### src/rtl/reward_rx.sv
// Receive side of the reward exchange: reads a reward packet from packet RAM, checks it
// against this node, then updates the Q-table entry for the action and its neighbour ID.
module reward_rx #(
  parameter logic [10:0] RX_BASE     = 11'h248,
  parameter logic [10:0] Q_BASE      = 11'h048,
  parameter logic [10:0] NBR_BASE    = 11'h148,
  parameter int          NUM_ACTIONS = 32,
  parameter int          ALPHA_SHIFT = 2
) (
  input  logic        clock,
  input  logic        rst,
  input  logic        start,
  input  logic [15:0] MY_CLUSTER_ID,
  input  logic [15:0] data_in,
  output logic [10:0] address,
  output logic [15:0] data_out,
  output logic        wr_en,
  output logic        busy,
  output logic        accepted,
  output logic        done
);

  typedef enum logic [3:0] {
    S_IDLE, S_RD_SRC, S_RD_CLU, S_RD_VAL, S_RD_ACT,
    S_CHECK, S_RD_Q, S_WR_Q, S_WR_NBR, S_DONE
  } state_t;

  localparam logic [15:0] NUM_ACT = 16'(NUM_ACTIONS);

  // Moves old toward rew by 2^-ALPHA_SHIFT of the gap; the 17-bit gap keeps it exact.
  function automatic logic [15:0] q_update(input logic signed [15:0] old,
                                           input logic signed [15:0] rew);
    logic signed [16:0] diff;
    logic signed [16:0] delta;
    logic signed [16:0] sum;
    diff  = $signed({rew[15], rew}) - $signed({old[15], old});
    delta = diff >>> ALPHA_SHIFT;
    sum   = $signed({old[15], old}) + delta;
    return sum[15:0];
  endfunction

  state_t      state_q, state_d;
  logic [15:0] src_q, src_d, clu_q, clu_d, rew_q, rew_d, act_q, act_d;
  logic        ok_q, ok_d;
  logic [10:0] addr_q, addr_d;
  logic [15:0] dout_q, dout_d;
  logic        wr_q, wr_d, busy_q, busy_d, acc_q, acc_d, done_q, done_d;
  logic        start_ok, chk_ok;
  logic [10:0] act_off;

  assign start_ok = start && (state_q == S_IDLE || state_q == S_DONE);
  assign chk_ok   = (clu_q == MY_CLUSTER_ID) && (data_in < NUM_ACT);
  // In CHECK the action is still on data_in; it only lands in act_q on the way out.
  assign act_off  = (state_q == S_CHECK) ? {data_in[9:0], 1'b0} : {act_q[9:0], 1'b0};

  always_ff @(posedge clock or posedge rst) begin
    if (rst) begin
      state_q <= S_IDLE;
      src_q   <= '0;
      clu_q   <= '0;
      rew_q   <= '0;
      act_q   <= '0;
      ok_q    <= 1'b0;
      addr_q  <= '0;
      dout_q  <= '0;
      wr_q    <= 1'b0;
      busy_q  <= 1'b0;
      acc_q   <= 1'b0;
      done_q  <= 1'b0;
    end else begin
      state_q <= state_d;
      src_q   <= src_d;
      clu_q   <= clu_d;
      rew_q   <= rew_d;
      act_q   <= act_d;
      ok_q    <= ok_d;
      addr_q  <= addr_d;
      dout_q  <= dout_d;
      wr_q    <= wr_d;
      busy_q  <= busy_d;
      acc_q   <= acc_d;
      done_q  <= done_d;
    end
  end

  always_comb begin
    state_d = state_q;
    src_d   = src_q;
    clu_d   = clu_q;
    rew_d   = rew_q;
    act_d   = act_q;
    ok_d    = ok_q;
    unique case (state_q)
      S_IDLE, S_DONE: if (start_ok) begin
        state_d = S_RD_SRC;
        ok_d    = 1'b0;
      end
      S_RD_SRC: state_d = S_RD_CLU;
      S_RD_CLU: begin state_d = S_RD_VAL; src_d = data_in; end
      S_RD_VAL: begin state_d = S_RD_ACT; clu_d = data_in; end
      S_RD_ACT: begin state_d = S_CHECK;  rew_d = data_in; end
      S_CHECK: begin
        act_d   = data_in;
        ok_d    = chk_ok;
        state_d = chk_ok ? S_RD_Q : S_DONE;
      end
      S_RD_Q:   state_d = S_WR_Q;
      S_WR_Q:   state_d = S_WR_NBR;
      S_WR_NBR: state_d = S_DONE;
      default:  state_d = S_IDLE;
    endcase
  end

  always_comb begin
    addr_d = '0;
    dout_d = '0;
    wr_d   = 1'b0;
    busy_d = !(state_d == S_IDLE || state_d == S_DONE);
    done_d = (state_d == S_DONE);
    acc_d  = (state_d == S_DONE) && ok_d;
    case (state_d)
      S_RD_SRC: addr_d = RX_BASE;
      S_RD_CLU: addr_d = RX_BASE + 11'd2;
      S_RD_VAL: addr_d = RX_BASE + 11'd4;
      S_RD_ACT: addr_d = RX_BASE + 11'd6;
      S_RD_Q:   addr_d = Q_BASE + act_off;
      S_WR_Q: begin
        addr_d = Q_BASE + act_off;
        wr_d   = 1'b1;
      end
      S_WR_NBR: begin
        addr_d = NBR_BASE + act_off;
        dout_d = src_q;
        wr_d   = 1'b1;
      end
      default: ;
    endcase
  end

  assign address  = addr_q;
  assign wr_en    = wr_q;
  assign busy     = busy_q;
  assign accepted = acc_q;
  assign done     = done_q;
  // The old Q value only arrives during WR_Q, so the update is formed combinationally there.
  assign data_out = (state_q == S_WR_Q) ? q_update($signed(data_in), $signed(rew_q)) : dout_q;

endmodule
### config.mk
export PLATFORM = asap7
export DESIGN_NAME = reward_rx
export DESIGN_NICKNAME = d
export VERILOG_FILES = /design/src/rtl/reward_rx.sv
export SDC_FILE = /design/constraint.sdc
export NUM_CORES = 1
export LEC_CHECK = 0
export ABC_AREA = 1
export CORE_ASPECT_RATIO = 0.6
export CORE_MARGIN = 1.2
export CORE_UTILIZATION = 25
export CORNER = BC
export DETAILED_ROUTE_END_ITERATION = 6
export DONT_BUFFER_PORTS = 1
export PLACE_DENSITY = 0.46
export SLEW_MARGIN = 25
export SYNTH_ARGS = -nofsm -noshare
export SYNTH_HDL_FRONTEND = slang
export SYNTH_SLANG_ARGS = --single-unit
### constraint.sdc
# times in ps, capacitances in fF
create_clock -name clock -period 800 [get_ports clock]
set_input_delay 200 -clock clock [delete_from_list [all_inputs] [get_ports clock]]
set_output_delay 200 -clock clock [all_outputs]
set_load 2 [all_outputs]
After elaboration in Yosys (flattened, before gate mapping)
Cells that the tools add are included.
Storage, ports and cells
  register bits: 94
  input port bits: 35
  output and inout bits: 31
  logic and storage cells: 56
Cells by class
  $add $sub $neg: 4
  $lt $le $gt $ge: 1
  eq/ne operators: 18
  multiplexer cells: 10
  reduce and logical (&&, ||, !) cells: 11
Operator list (count)
  $pmux 11 s6: 1
  $pmux 4 s9: 1
  $mux 16: 2
  $eq 4x3->1 const B: 7
  $sub 16x16->17: 1
  $add 16x15->16: 1
  $eq 16x16->1: 1
  $eq 4x2->1 const B: 4
  $eq 4x4->1 const B: 4
  $lt 16x6->1 const B: 1
  $add 7x11->11 const A: 1
  $add 9x11->11 const A: 1
  $mux 11: 1
  $eq 4x1->1 const B: 2
  $logic_not 4->1: 2
  $mux 4: 2
  $reduce_or 2->1: 3
  $logic_and 1x1->1: 3
  $logic_or 1x1->1: 2
  $mux 1: 2
  $pmux 1 s2: 1
  $logic_not 1->1: 1

Depth between registers and ports, before layout
Gate-level depths: netlist of the first run.
  word-level depth: 8
  depth in mapped cells: 19
  mapped depth without buffers: 18

Worst setup path before layout of the first run
OpenSTA, ideal clock, no wires.
  path kind: input to output
  start point: in data_in[6]
  end point: out data_out[14]
  arrival: 507.2 ps
  data required time: 600.0 ps
  setup slack: 92.8 ps
  cell stages on the path: 19
  path buffers: 1
  cell sequence: BUFx6f XOR2x2 NAND2x2 INVx2 AOI21x1 AOI21x1 NOR2x2 INVx1 AO221x1 AOI22x1 FAx1 NOR2x1 NOR2x1 INVx1 AOI21x1 AOI21x1 OAI21x1 XOR2x1 OAI21x1
On the way
  cells in the longest elaborated chain, start to end: 3
RTL lines
  start, declared: RTL line 14  | input logic [15:0] data_in,
  $sub 16x16->17: RTL line 36  | diff = $signed({rew[15], rew}) - $signed({old[15], old});
  $add 16x15->16 *: RTL line 38  | sum = $signed({old[15], old}) + delta;
  $mux 16 *: RTL line 146  | assign data_out = (state_q == S_WR_Q) ? q_update($signed(data_in), $signed(rew_q)) : dout_q;
  end, declared: RTL line 16  | output logic [15:0] data_out,
Every way passes the cells marked *; elsewhere a longest branch is shown, timed or not.

Final worst setup path of the first run
Ends and elaborated chain as after synthesis.

==> run metrics, run 1 <==
Fin Setup TNS=0 ps; final-report setup violation count=0; WS Path Type=in -> out; drt initial violations=137; Critical Path End Type=primary output; MaxCap Viol Count=0; Post-CTS Hold Fix Bufs=0; ratio of final minimum period to clock period=0.902; num rows=55; Yosys cell types=37; Worst-path clk slew=16 ps; min Tclk post-route=721 ps; GRT Util Overall=0.0597; Slew @ Worst Pin=188 ps; mapped cell area=95.9 sq um; GRT overflow=0; fmax=1390 MHz; CTS Sinks=93; First-pass DRT Iterations=3; postcts setup bufs=0; Rel. slew slack=0.414; CTS tree=done; share of layout cells above drive strength 1=0.203; Req. time, crit path=600 ps; Root Driver=BUFx8; Routed WL per cell=2.49 um; final WL=2340 um; Post-Synthesis Cells=721; LEAKAGE=52.4 nW; Final Hold Vio Count=0; top post-synthesis cells by area=DFFASRHQNx1 (37%), NOR2x1 (8.4%), NAND2x1 (8.0%); Synth Register Bits=93; # DRC=0; M3 WL=861 um; Final Wtd Congestion=0.561; worst-path fanout max=8; Slew Limit Fails=0; Post-Syn Area per Cell=0.133 sq um; Vias=6311; Worst Hold Class=reg -> reg; M2 WL=1170 um; post-synthesis sequential area ratio=0.368; CTS H-tree lvls=3; later-pin clock latency in the skew report=45 ps; Yosys top cell by area=DFFASRHQNx1; Die Ht=17.6 um; Sw Ratio=0.460; worst IR drop on VDD=0.00234 V; M4 WL post-DR=206 um; internal cell power=706 uW; skew final=3.32 ps; synth warn=1; largest net degree at the start of global routing=54; clock power share=0.101; P&R area growth vs syn=8.65%; core footprint=374 sq um; global-route wire length before repair=3420 um; RSZ-0062 raised after global routing=no; TritonCTS buffer count=9; Clock Path Buffers=2; post-CTS resize count=0; Final Power=1.31 mW; Flop pwr share=0.250; n_diodes=0; vias in the first global route=5432; IO Port Bufs=0; hold slack=39.2 ps; Power per Cell Area=12600 nW/um^2; Die X=27.7 um; Layout Nets=837; critical path arrival=521 ps; Comb pwr share=0.648; I/O pins=66; DP Wirelength=1830 um; status=complete, no violations; top-area cell type share of the netlist area=0.368; Initial Utilization=0.256; Die ar.=486 sq um; Worst Setup Start Kind=input port; number of routed nets with antenna violations=0; switching pwr=603 uW; DR vias/cell=6.71
==> worst max-delay path, cell delays in order <==
cell	delay (ps)
XOR2x2	27
NAND2x2	15
INVx2	7
AOI21x1	20
AOI21x1	24
NOR2x2	15
INVx1	7
AO221x1	23
AOI22x1	14
FAx1	46
NOR2x1	22
NOR2x1	18
INVx1	11
AOI21x1	10
AOI21x1	12
OAI21x1	11
XOR2x1	20
OAI21x1	13
==> cells in the final DEF (no fill, tap or decap), types with 2 or more instances in the layout <==
master / count
AND2x2: 27
AOI22x1: 2
AND5x1: 2
MAJx2: 4
XNOR2x2: 24
AO32x1: 3
AND4x1: 2
TIEHIx1: 93
NOR2x2: 3
XOR2x2: 24
OAI21x1: 41
FAx1: 5
OA21x2: 46
NOR3x1: 7
AO221x1: 2
BUFx3: 3
AOI21x1: 41
AO21x1: 52
INVx1: 95
BUFx10: 2
INVx5: 2
XOR2x1: 4
INVx3: 2
NAND3x1: 8
BUFx6f: 2
BUFx8: 10
AND3x1: 4
NOR2x1: 92
INVx2: 5
NAND2x1: 88
DFFASRHQNx1: 93
NAND2x2: 5
==> layout make-up <==
class	count	area, sq um
multi-input combinational	492	52.9
tap	138	4.02
clock buffer	10	1.75
inverter	100	4.45
fill	1764	270
clock inverter	6	0.758
tie	94	4.11
timing repair buffer	7	0.962
sequential	93	35.3
==> final timing paths <==
kind	from	to	slack, ps	cells after the start
max	data_in[6]	data_out[14]	79	18
min	src_q[3]$_DFFE_PP0P_	dout_q[3]$_DFF_PP0_	39	1
max reg2reg	state_q[3]$_DFF_PP0_	address[10]$_DFF_PP0_	417	14
min reg2reg	src_q[3]$_DFFE_PP0P_	dout_q[3]$_DFF_PP0_	39	1
max in group asynchronous	rst	rew_q[6]$_DFFE_PP0P_	512	2
min in group asynchronous	rst	busy$_DFF_PP0_	174	1
==> power groups by stage <==
| stage | combinational (mW) | clock (mW) | sequential (mW) |
|---|---|---|---|
| after floorplan | 0.779 | 0 | 0.322 |
| after global placement | 0.845 | 0 | 0.333 |
| after detailed placement | 0.849 | 0 | 0.332 |
| after CTS | 0.850 | 0.137 | 0.328 |
| after global routing | 0.892 | 0.141 | 0.333 |
| final | 0.848 | 0.133 | 0.328 |
==> logic make-up after synthesis <==
kind of cell | Yosys count | share of synthesized area
AO/OA/AOI/OAI | 189 | 0.209
XOR/XNOR | 52 | 0.0876
adder cells (fa/ha/maj) | 9 | 0.0161
buffers and inverters | 134 | 0.0800
flip-flops | 93 | 0.368
other | 2 | 0.000912
AND/OR/NAND/NOR | 242 | 0.239
==> per-layer routing <==
| layer | global-route usage | up-vias | share of wire |
|---|---|---|---|
| M7 | 0 | - | 0 |
| M4 | 0.0276 | 67 | 0.088 |
| M6 | 0 | 0 | 0.00043 |
| M2 | 0.163 | 3648 | 0.50 |
| M3 | 0.0891 | 281 | 0.37 |
| M1 | - | 2313 | - |
| M5 | 0.0179 | 2 | 0.041 |
==> metrics by stage <==
stage / setup slack [ps] / std cells / utilization / area, sq um
after floorplan: 92.8 / 813 / - / 99.9
after global placement: 80.6 / 920 / 0.270 / 101
after detailed placement: 77.4 / 922 / 0.271 / 101
after CTS: 77.9 / 938 / 0.277 / 104
after global routing: 63.1 / 940 / 0.278 / 104
final: 78.7 / 940 / 0.278 / 104
==> synthesized netlist by cell type (all sizes together) <==
library cell	count
OA21	46
AND2	27
OR2	1
DFFASRHQN	93
AO21	52
OAI21	41
AOI21	41
AND3	4
AO22	1
AND5	2
OR4	1
XOR2	28
MAJ	4
TIEHI	1
AOI22	2
OR3	1
OR5	1
XNOR2	24
TIELO	1
BUF	34
INV	100
AND4	2
AO32	3
FA	5
NAND2	93
NOR2	95
NOR3	7
AOI211	1
NAND3	8
AO221	2
==> sequential cells by signal, summed over array words and instances (netlist names), 4 cells and up <==
register	cells
act_q	10
src_q	16
state_q	4
clu_q	16
rew_q	16
address	10
dout_q	16
Note: power is estimated with default switching activity, not from simulation.
==> inputs of run 2 (changes only) <==
Settings changed: CORE_ASPECT_RATIO 0.6 to 1.4.
==> run metrics, run 2 (same netlist as run 1, synthesis figures left out) <==
Setup crit start=data_in[1]; Post-CTS Hold Fix Bufs=0 (unchanged); Layout Nets=837 (unchanged); worst slack, placed=81.1 ps (+3.72 ps); Final Wtd Congestion=0.582 (+3.7%); WS Path Type=in -> out; Cells after DPL=956 (+3.7%); Register-to-Register Setup Slack=422 ps (+5 ps); fmax=1390 MHz (+0.60%); Reg-to-Reg Start=state_q[3]$_DFF_PP0_; Worst path depth=18 (unchanged); Core Util, Final=0.278 (about the same); DP Area=103 sq um (+1.2%); Critical Path Sink=data_out[14]; Critical Path End Type=primary output; Worst R2R End=address[10]$_DFF_PP0_; crit-path cells=NOR2x1 > OAI21x1 > AOI21x1 > NAND2x2 > AOI21x1 > NOR2x2 > INVx1 > AO221x1 > AOI22x1 > FAx1 > NOR2x1 > NOR2x1 > INVx1 > AOI21x1 > AOI21x1 > OAI21x1 > XOR2x1 > OAI21x1; Worst Hold Class=reg -> reg; skew final=3.59 ps (+0.267 ps); sum of buffers and inverters on the critical path=2 (-1); final-report setup violation count=0 (unchanged); hold slack=40.2 ps (+0.962 ps); Top Family by Delay on Critical Path=compound AO/OA/AOI/OAI gates; LEAKAGE=52.6 nW (+0.29%); core footprint=378 sq um (+0.93%); CTS Sinks=93 (unchanged); most frequent CP cell=AOI21x1; DR vias/cell=6.23 (-7.2%); post-CTS resize count=0 (unchanged); IO Port Bufs=0 (unchanged); share of layout cells above drive strength 1=0.203 (unchanged); Reg2Reg Depth=14 (unchanged); Final Power=1.31 mW (+0.18%); TritonCTS buffer count=9 (unchanged); largest net degree at the start of global routing=50 (-7.4%); MaxCap Viol Count=0 (unchanged); Fin Setup TNS=0 ps (unchanged); Routed WL per cell=2.27 um (-9.0%); Die X=19.0 um (-32%); min Tclk post-route=717 ps (-4.27 ps); slowest CP cell=FAx1; P&R area growth vs syn=9.64%; ratio of final minimum period to clock period=0.896 (-0.00533); Die Ht=25.6 um (+46%); n_diodes=0 (unchanged); Slew @ Worst Pin=166 ps (-21.5 ps); critical path arrival=517 ps (-4 ps); postcts setup bufs=0 (unchanged); Rel. slew slack=0.481 (+0.0673); I/O pins=66 (unchanged); RSZ-0062 raised after global routing=no; fin worst setup slack=83.0 ps (+4.27 ps); Initial Utilization=0.254 (-0.00237); Worst-path clk slew=14 ps (about the same); vias in the first global route=5516 (+1.5%); global-route wire length before repair=3290 um (-3.7%); CTS tree=done; Design Area, Final=105 sq um (+0.91%); Root Driver=BUFx8; hold path depth=1 (unchanged); # DRC=0 (unchanged); drt initial violations=89 (-35%); Die ar.=485 sq um (-0.36%); status=complete, no violations; Final Hold Vio Count=0 (unchanged); DP Wirelength=1780 um (-3.0%); CTS H-tree lvls=3 (unchanged); num rows=85 (+55%); later-pin clock latency in the skew report=44 ps (about the same); Slew Limit Fails=0 (unchanged); final cell count without fillers=972 (+3.4%); Power per Cell Area=12500 nW/um^2 (-0.73%); GRT Util Overall=0.0563 (-0.00348); First-pass DRT Iterations=4 (+1); GRT overflow=0 (unchanged); most common cell after layout, fill and taps aside=INVx1; final WL=2200 um (-5.9%); number of routed nets with antenna violations=0 (unchanged); Clock Path Buffers=2 (unchanged); worst IR drop on VDD=0.00282 V (+20%); Largest stage delay, worst path=45 ps (about the same); most frequent cells in the layout=INVx1 (95), DFFASRHQNx1 (93), TIEHIx1 (93); worst-path fanout max=7 (-1); Worst Setup Start Kind=input port; Vias=6056 (-4.0%); Req. time, crit path=600 ps (about the same)
==> run 2: cell count changes in the layout (fill, tap and decap cells not counted) <==
cell | previous run | this run
INVx3 | 2 | 0
CKINVDCx5p33 | 1 | 0
BUFx6f | 2 | 1
BUFx3 | 3 | 4
BUFx2 | 0 | 1
BUFx12 | 0 | 2
==> run 2: area by class of cell <==
type / count / area [sq um]
Clock buffer: 13 / 2.29
Clock inverter: 3 / 0.292
Fill cell: 1788 / 273
Inverter: 100 / 4.45
Multi-Input combinational cell: 492 / 52.9
Sequential cell: 93 / 35.3
Tap cell: 170 / 4.96
Tie cell: 94 / 4.11
Timing Repair Buffer: 7 / 0.904
==> run 2: routing by layer <==
metal / share of wire / global-route usage / vias to the layer above / wire length (um)
M7: 0 / 0 / - / 0
M6: 0 / 0 / 0 / 0
M5: 0.036 / 0.0203 / 0 / 80
M4: 0.061 / 0.0198 / 50 / 134
M3: 0.53 / 0.122 / 170 / 1170
M2: 0.37 / 0.111 / 3519 / 818
M1: - / - / 2317 / -
==> run 2: power by group <==
group          switching [mW]  leakage (nW)  total [mW]  internal (mW)
combinational           0.462          39.7       0.840          0.378
sequential             0.0604          10.6       0.327          0.266
clock                  0.0668          2.25       0.144         0.0776
total                   0.590          52.6        1.31          0.722
==> run 2: worst min-delay path by stage <==
stage	start	end
6_report	src_q[1]$_DFFE_PP0P_	dout_q[1]$_DFF_PP0_
5_1_grt	src_q[1]$_DFFE_PP0P_	dout_q[1]$_DFF_PP0_
4_1_cts	src_q[1]$_DFFE_PP0P_	dout_q[1]$_DFF_PP0_
3_5_place_dp	src_q[11]$_DFFE_PP0P_	dout_q[11]$_DFF_PP0_
3_3_place_gp	src_q[1]$_DFFE_PP0P_	dout_q[1]$_DFF_PP0_
2_1_floorplan	src_q[13]$_DFFE_PP0P_	dout_q[13]$_DFF_PP0_
==> inputs of run 3 (changes only) <==
Settings changed: CORE_UTILIZATION 25 to 32, PLACE_DENSITY 0.46 to 0.53.
==> run metrics, run 3 (same netlist as run 1, synthesis figures left out) <==
Worst Hold Class=reg -> reg; CTS H-tree lvls=3 (unchanged); later-pin clock latency in the skew report=52 ps (+8 ps); filler cell count=1495 (-16%); CTS tree=done; internal cell power=690 uW (-4.4%); DP Wirelength=1650 um (-7.0%); DR vias/cell=6.32 (+1.4%); most common cell after layout, fill and taps aside=INVx1; Critical Path End Type=primary output; number of routed nets with antenna violations=0 (unchanged); Worst R2R End=address[10]$_DFF_PP0_; Routed WL per cell=2.17 um (-4.4%); Initial Utilization=0.325 (+0.0711); post-CTS resize count=0 (unchanged); Final Power=1.28 mW (-2.7%); Sw Ratio=0.459 (+0.00951); Final Hold Vio Count=0 (unchanged); DP Area=102 sq um (-0.45%); share of layout cells above drive strength 1=0.203 (unchanged); Largest stage delay, worst path=44 ps (about the same); worst IR drop on VDD=0.00184 V (-35%); Post-CTS Hold Fix Bufs=0 (unchanged); worst slack, placed=81.9 ps (+0.803 ps); postcts setup bufs=0 (unchanged); clock power share=0.088 (-0.022); global-route wire length before repair=3180 um (-3.4%); Root Driver=BUFx4; critical path arrival=517 ps (about the same); Reg2Reg Depth=14 (unchanged); Worst Setup Start Kind=input port; Design Area, Final=104 sq um (-0.98%); Setup crit start=data_in[1]; fmax=1400 MHz (about the same); Worst path depth=18 (unchanged); slowest CP cell=FAx1; most frequent CP cell=AOI21x1; Clock Path Buffers=2 (unchanged); MaxCap Viol Count=0 (unchanged); Comb pwr share=0.657 (+0.016); n_diodes=0 (unchanged); First-pass DRT Iterations=3 (-1); most frequent cells in the layout=INVx1 (95), DFFASRHQNx1 (93), TIEHIx1 (93); Fin Setup TNS=0 ps (unchanged); Power per Cell Area=12300 nW/um^2 (-1.7%); I/O pins=66 (unchanged); min Tclk post-route=717 ps (-0.383 ps); IO Port Bufs=0 (unchanged); largest net degree at the start of global routing=55 (+10%); Req. time, crit path=600 ps (about the same); switching pwr=586 uW (-0.65%); drt initial violations=92 (+3.4%); WS Path Type=in -> out; crit-path cells=NOR2x1 > OAI21x1 > AOI21x1 > NAND2x2 > AOI21x1 > NOR2x2 > INVx1 > AO221x1 > AOI22x1 > FAx1 > NOR2x1 > NOR2x1 > INVx1 > AOI21x1 > AOI21x1 > OAI21x1 > XOR2x1 > OAI21x1; Vias=6016 (-0.66%); worst-path fanout max=7 (unchanged); num rows=75 (-12%); area of the multi-input gates=52.9 sq um (unchanged); skew final=4.34 ps (+0.750 ps); Worst-path clk slew=21 ps (+7 ps); RSZ-0062 raised after global routing=no; final-report setup violation count=0 (unchanged); TritonCTS buffer count=9 (unchanged); Reg-to-Reg Start=state_q[3]$_DFF_PP0_; LEAKAGE=52.0 nW (-1.0%); status=complete, no violations; Flop pwr share=0.254 (+0.005); ratio of final minimum period to clock period=0.896 (about the same); GRT Util Overall=0.0665 (+0.0103); Rel. slew slack=0.433 (-0.0486); final WL=2060 um (-6.4%); CTS Sinks=93 (unchanged); Layout Nets=837 (unchanged); Die ar.=390 sq um (-20%); Die Ht=22.9 um (-11%); Slew Limit Fails=0 (unchanged); Final Wtd Congestion=0.568 (-2.3%); GRT overflow=0 (unchanged); Critical Path Sink=data_out[14]; Slew @ Worst Pin=182 ps (+15.6 ps); core footprint=295 sq um (-22%); P&R area growth vs syn=8.56%; register area=35.3 sq um (unchanged); fin worst setup slack=83.4 ps (+0.383 ps); Top Family by Delay on Critical Path=compound AO/OA/AOI/OAI gates; vias in the first global route=5665 (+2.7%); sum of buffers and inverters on the critical path=2 (unchanged); Die X=17.0 um (-10%); Register-to-Register Setup Slack=424 ps (+2 ps); # DRC=0 (unchanged)
-- run 3: cell count changes in the layout (fill, tap and decap cells not counted), sizes merged --
cell / before / now
BUF: 20 / 18
INV: 103 / 104
CKINVDC: 0 / 1
-- run 3: power groups by stage --
stage	combinational (mW)	sequential, mW	clock [mW]
finish	0.839	0.324	0.113
global route	0.883	0.329	0.121
CTS	0.847	0.325	0.116
detailed placement	0.845	0.330	0
global placement	0.837	0.330	0
floorplan	0.779	0.322	0
-- run 3: area by class of cell --
| type | instances | share of cell area |
|---|---|---|
| Tie cell | 94 | 0.0395 |
| Inverter | 100 | 0.0427 |
| Clock inverter | 5 | 0.00658 |
| Sequential cell | 93 | 0.339 |
| Tap cell | 150 | 0.0420 |
| Clock buffer | 11 | 0.0127 |
| Multi-Input combinational cell | 492 | 0.508 |
| Timing Repair Buffer | 7 | 0.00981 |
-- run 3: worst min-delay path by stage --
stage          slack [ps]                    to             startpoint  depth (start not counted)
2_1_floorplan          41  dout_q[13]$_DFF_PP0_  src_q[13]$_DFFE_PP0P_                          1
3_3_place_gp           41   dout_q[2]$_DFF_PP0_   src_q[2]$_DFFE_PP0P_                          1
3_5_place_dp           41  dout_q[10]$_DFF_PP0_  src_q[10]$_DFFE_PP0P_                          1
4_1_cts                40   dout_q[3]$_DFF_PP0_   src_q[3]$_DFFE_PP0P_                          1
5_1_grt                41   dout_q[3]$_DFF_PP0_   src_q[3]$_DFFE_PP0P_                          1
6_report               40   dout_q[3]$_DFF_PP0_   src_q[3]$_DFFE_PP0P_                          1
-- run 3: layer usage --
metal,up-vias,routed length (um),track usage
M1,2316,-,-
M2,3466,752,0.135
M3,186,1080,0.142
M4,48,147,0.0242
M5,0,82,0.0223
M6,0,0,0
M7,-,0,0
-- run 3: per-stage QoR --
step | instances | hold WS (ps) | utilization
finish | 952 | 39.6 | 0.353
global route | 952 | 41.4 | 0.353
CTS | 952 | 40.0 | 0.353
detailed placement | 936 | 41.4 | 0.346
global placement | 932 | 41.4 | 0.343
floorplan | 813 | 40.5 | -
-- run 3: worst reg2reg max path, delay by kind of cell (launching register included) --
family / cells / stage delay, ps
compound gates: 1 / 32
flops: 1 / 53
simple gates: 8 / 176
xor+xnor: 1 / 22
fa+ha+maj: 1 / 19
buf+inv: 3 / 64
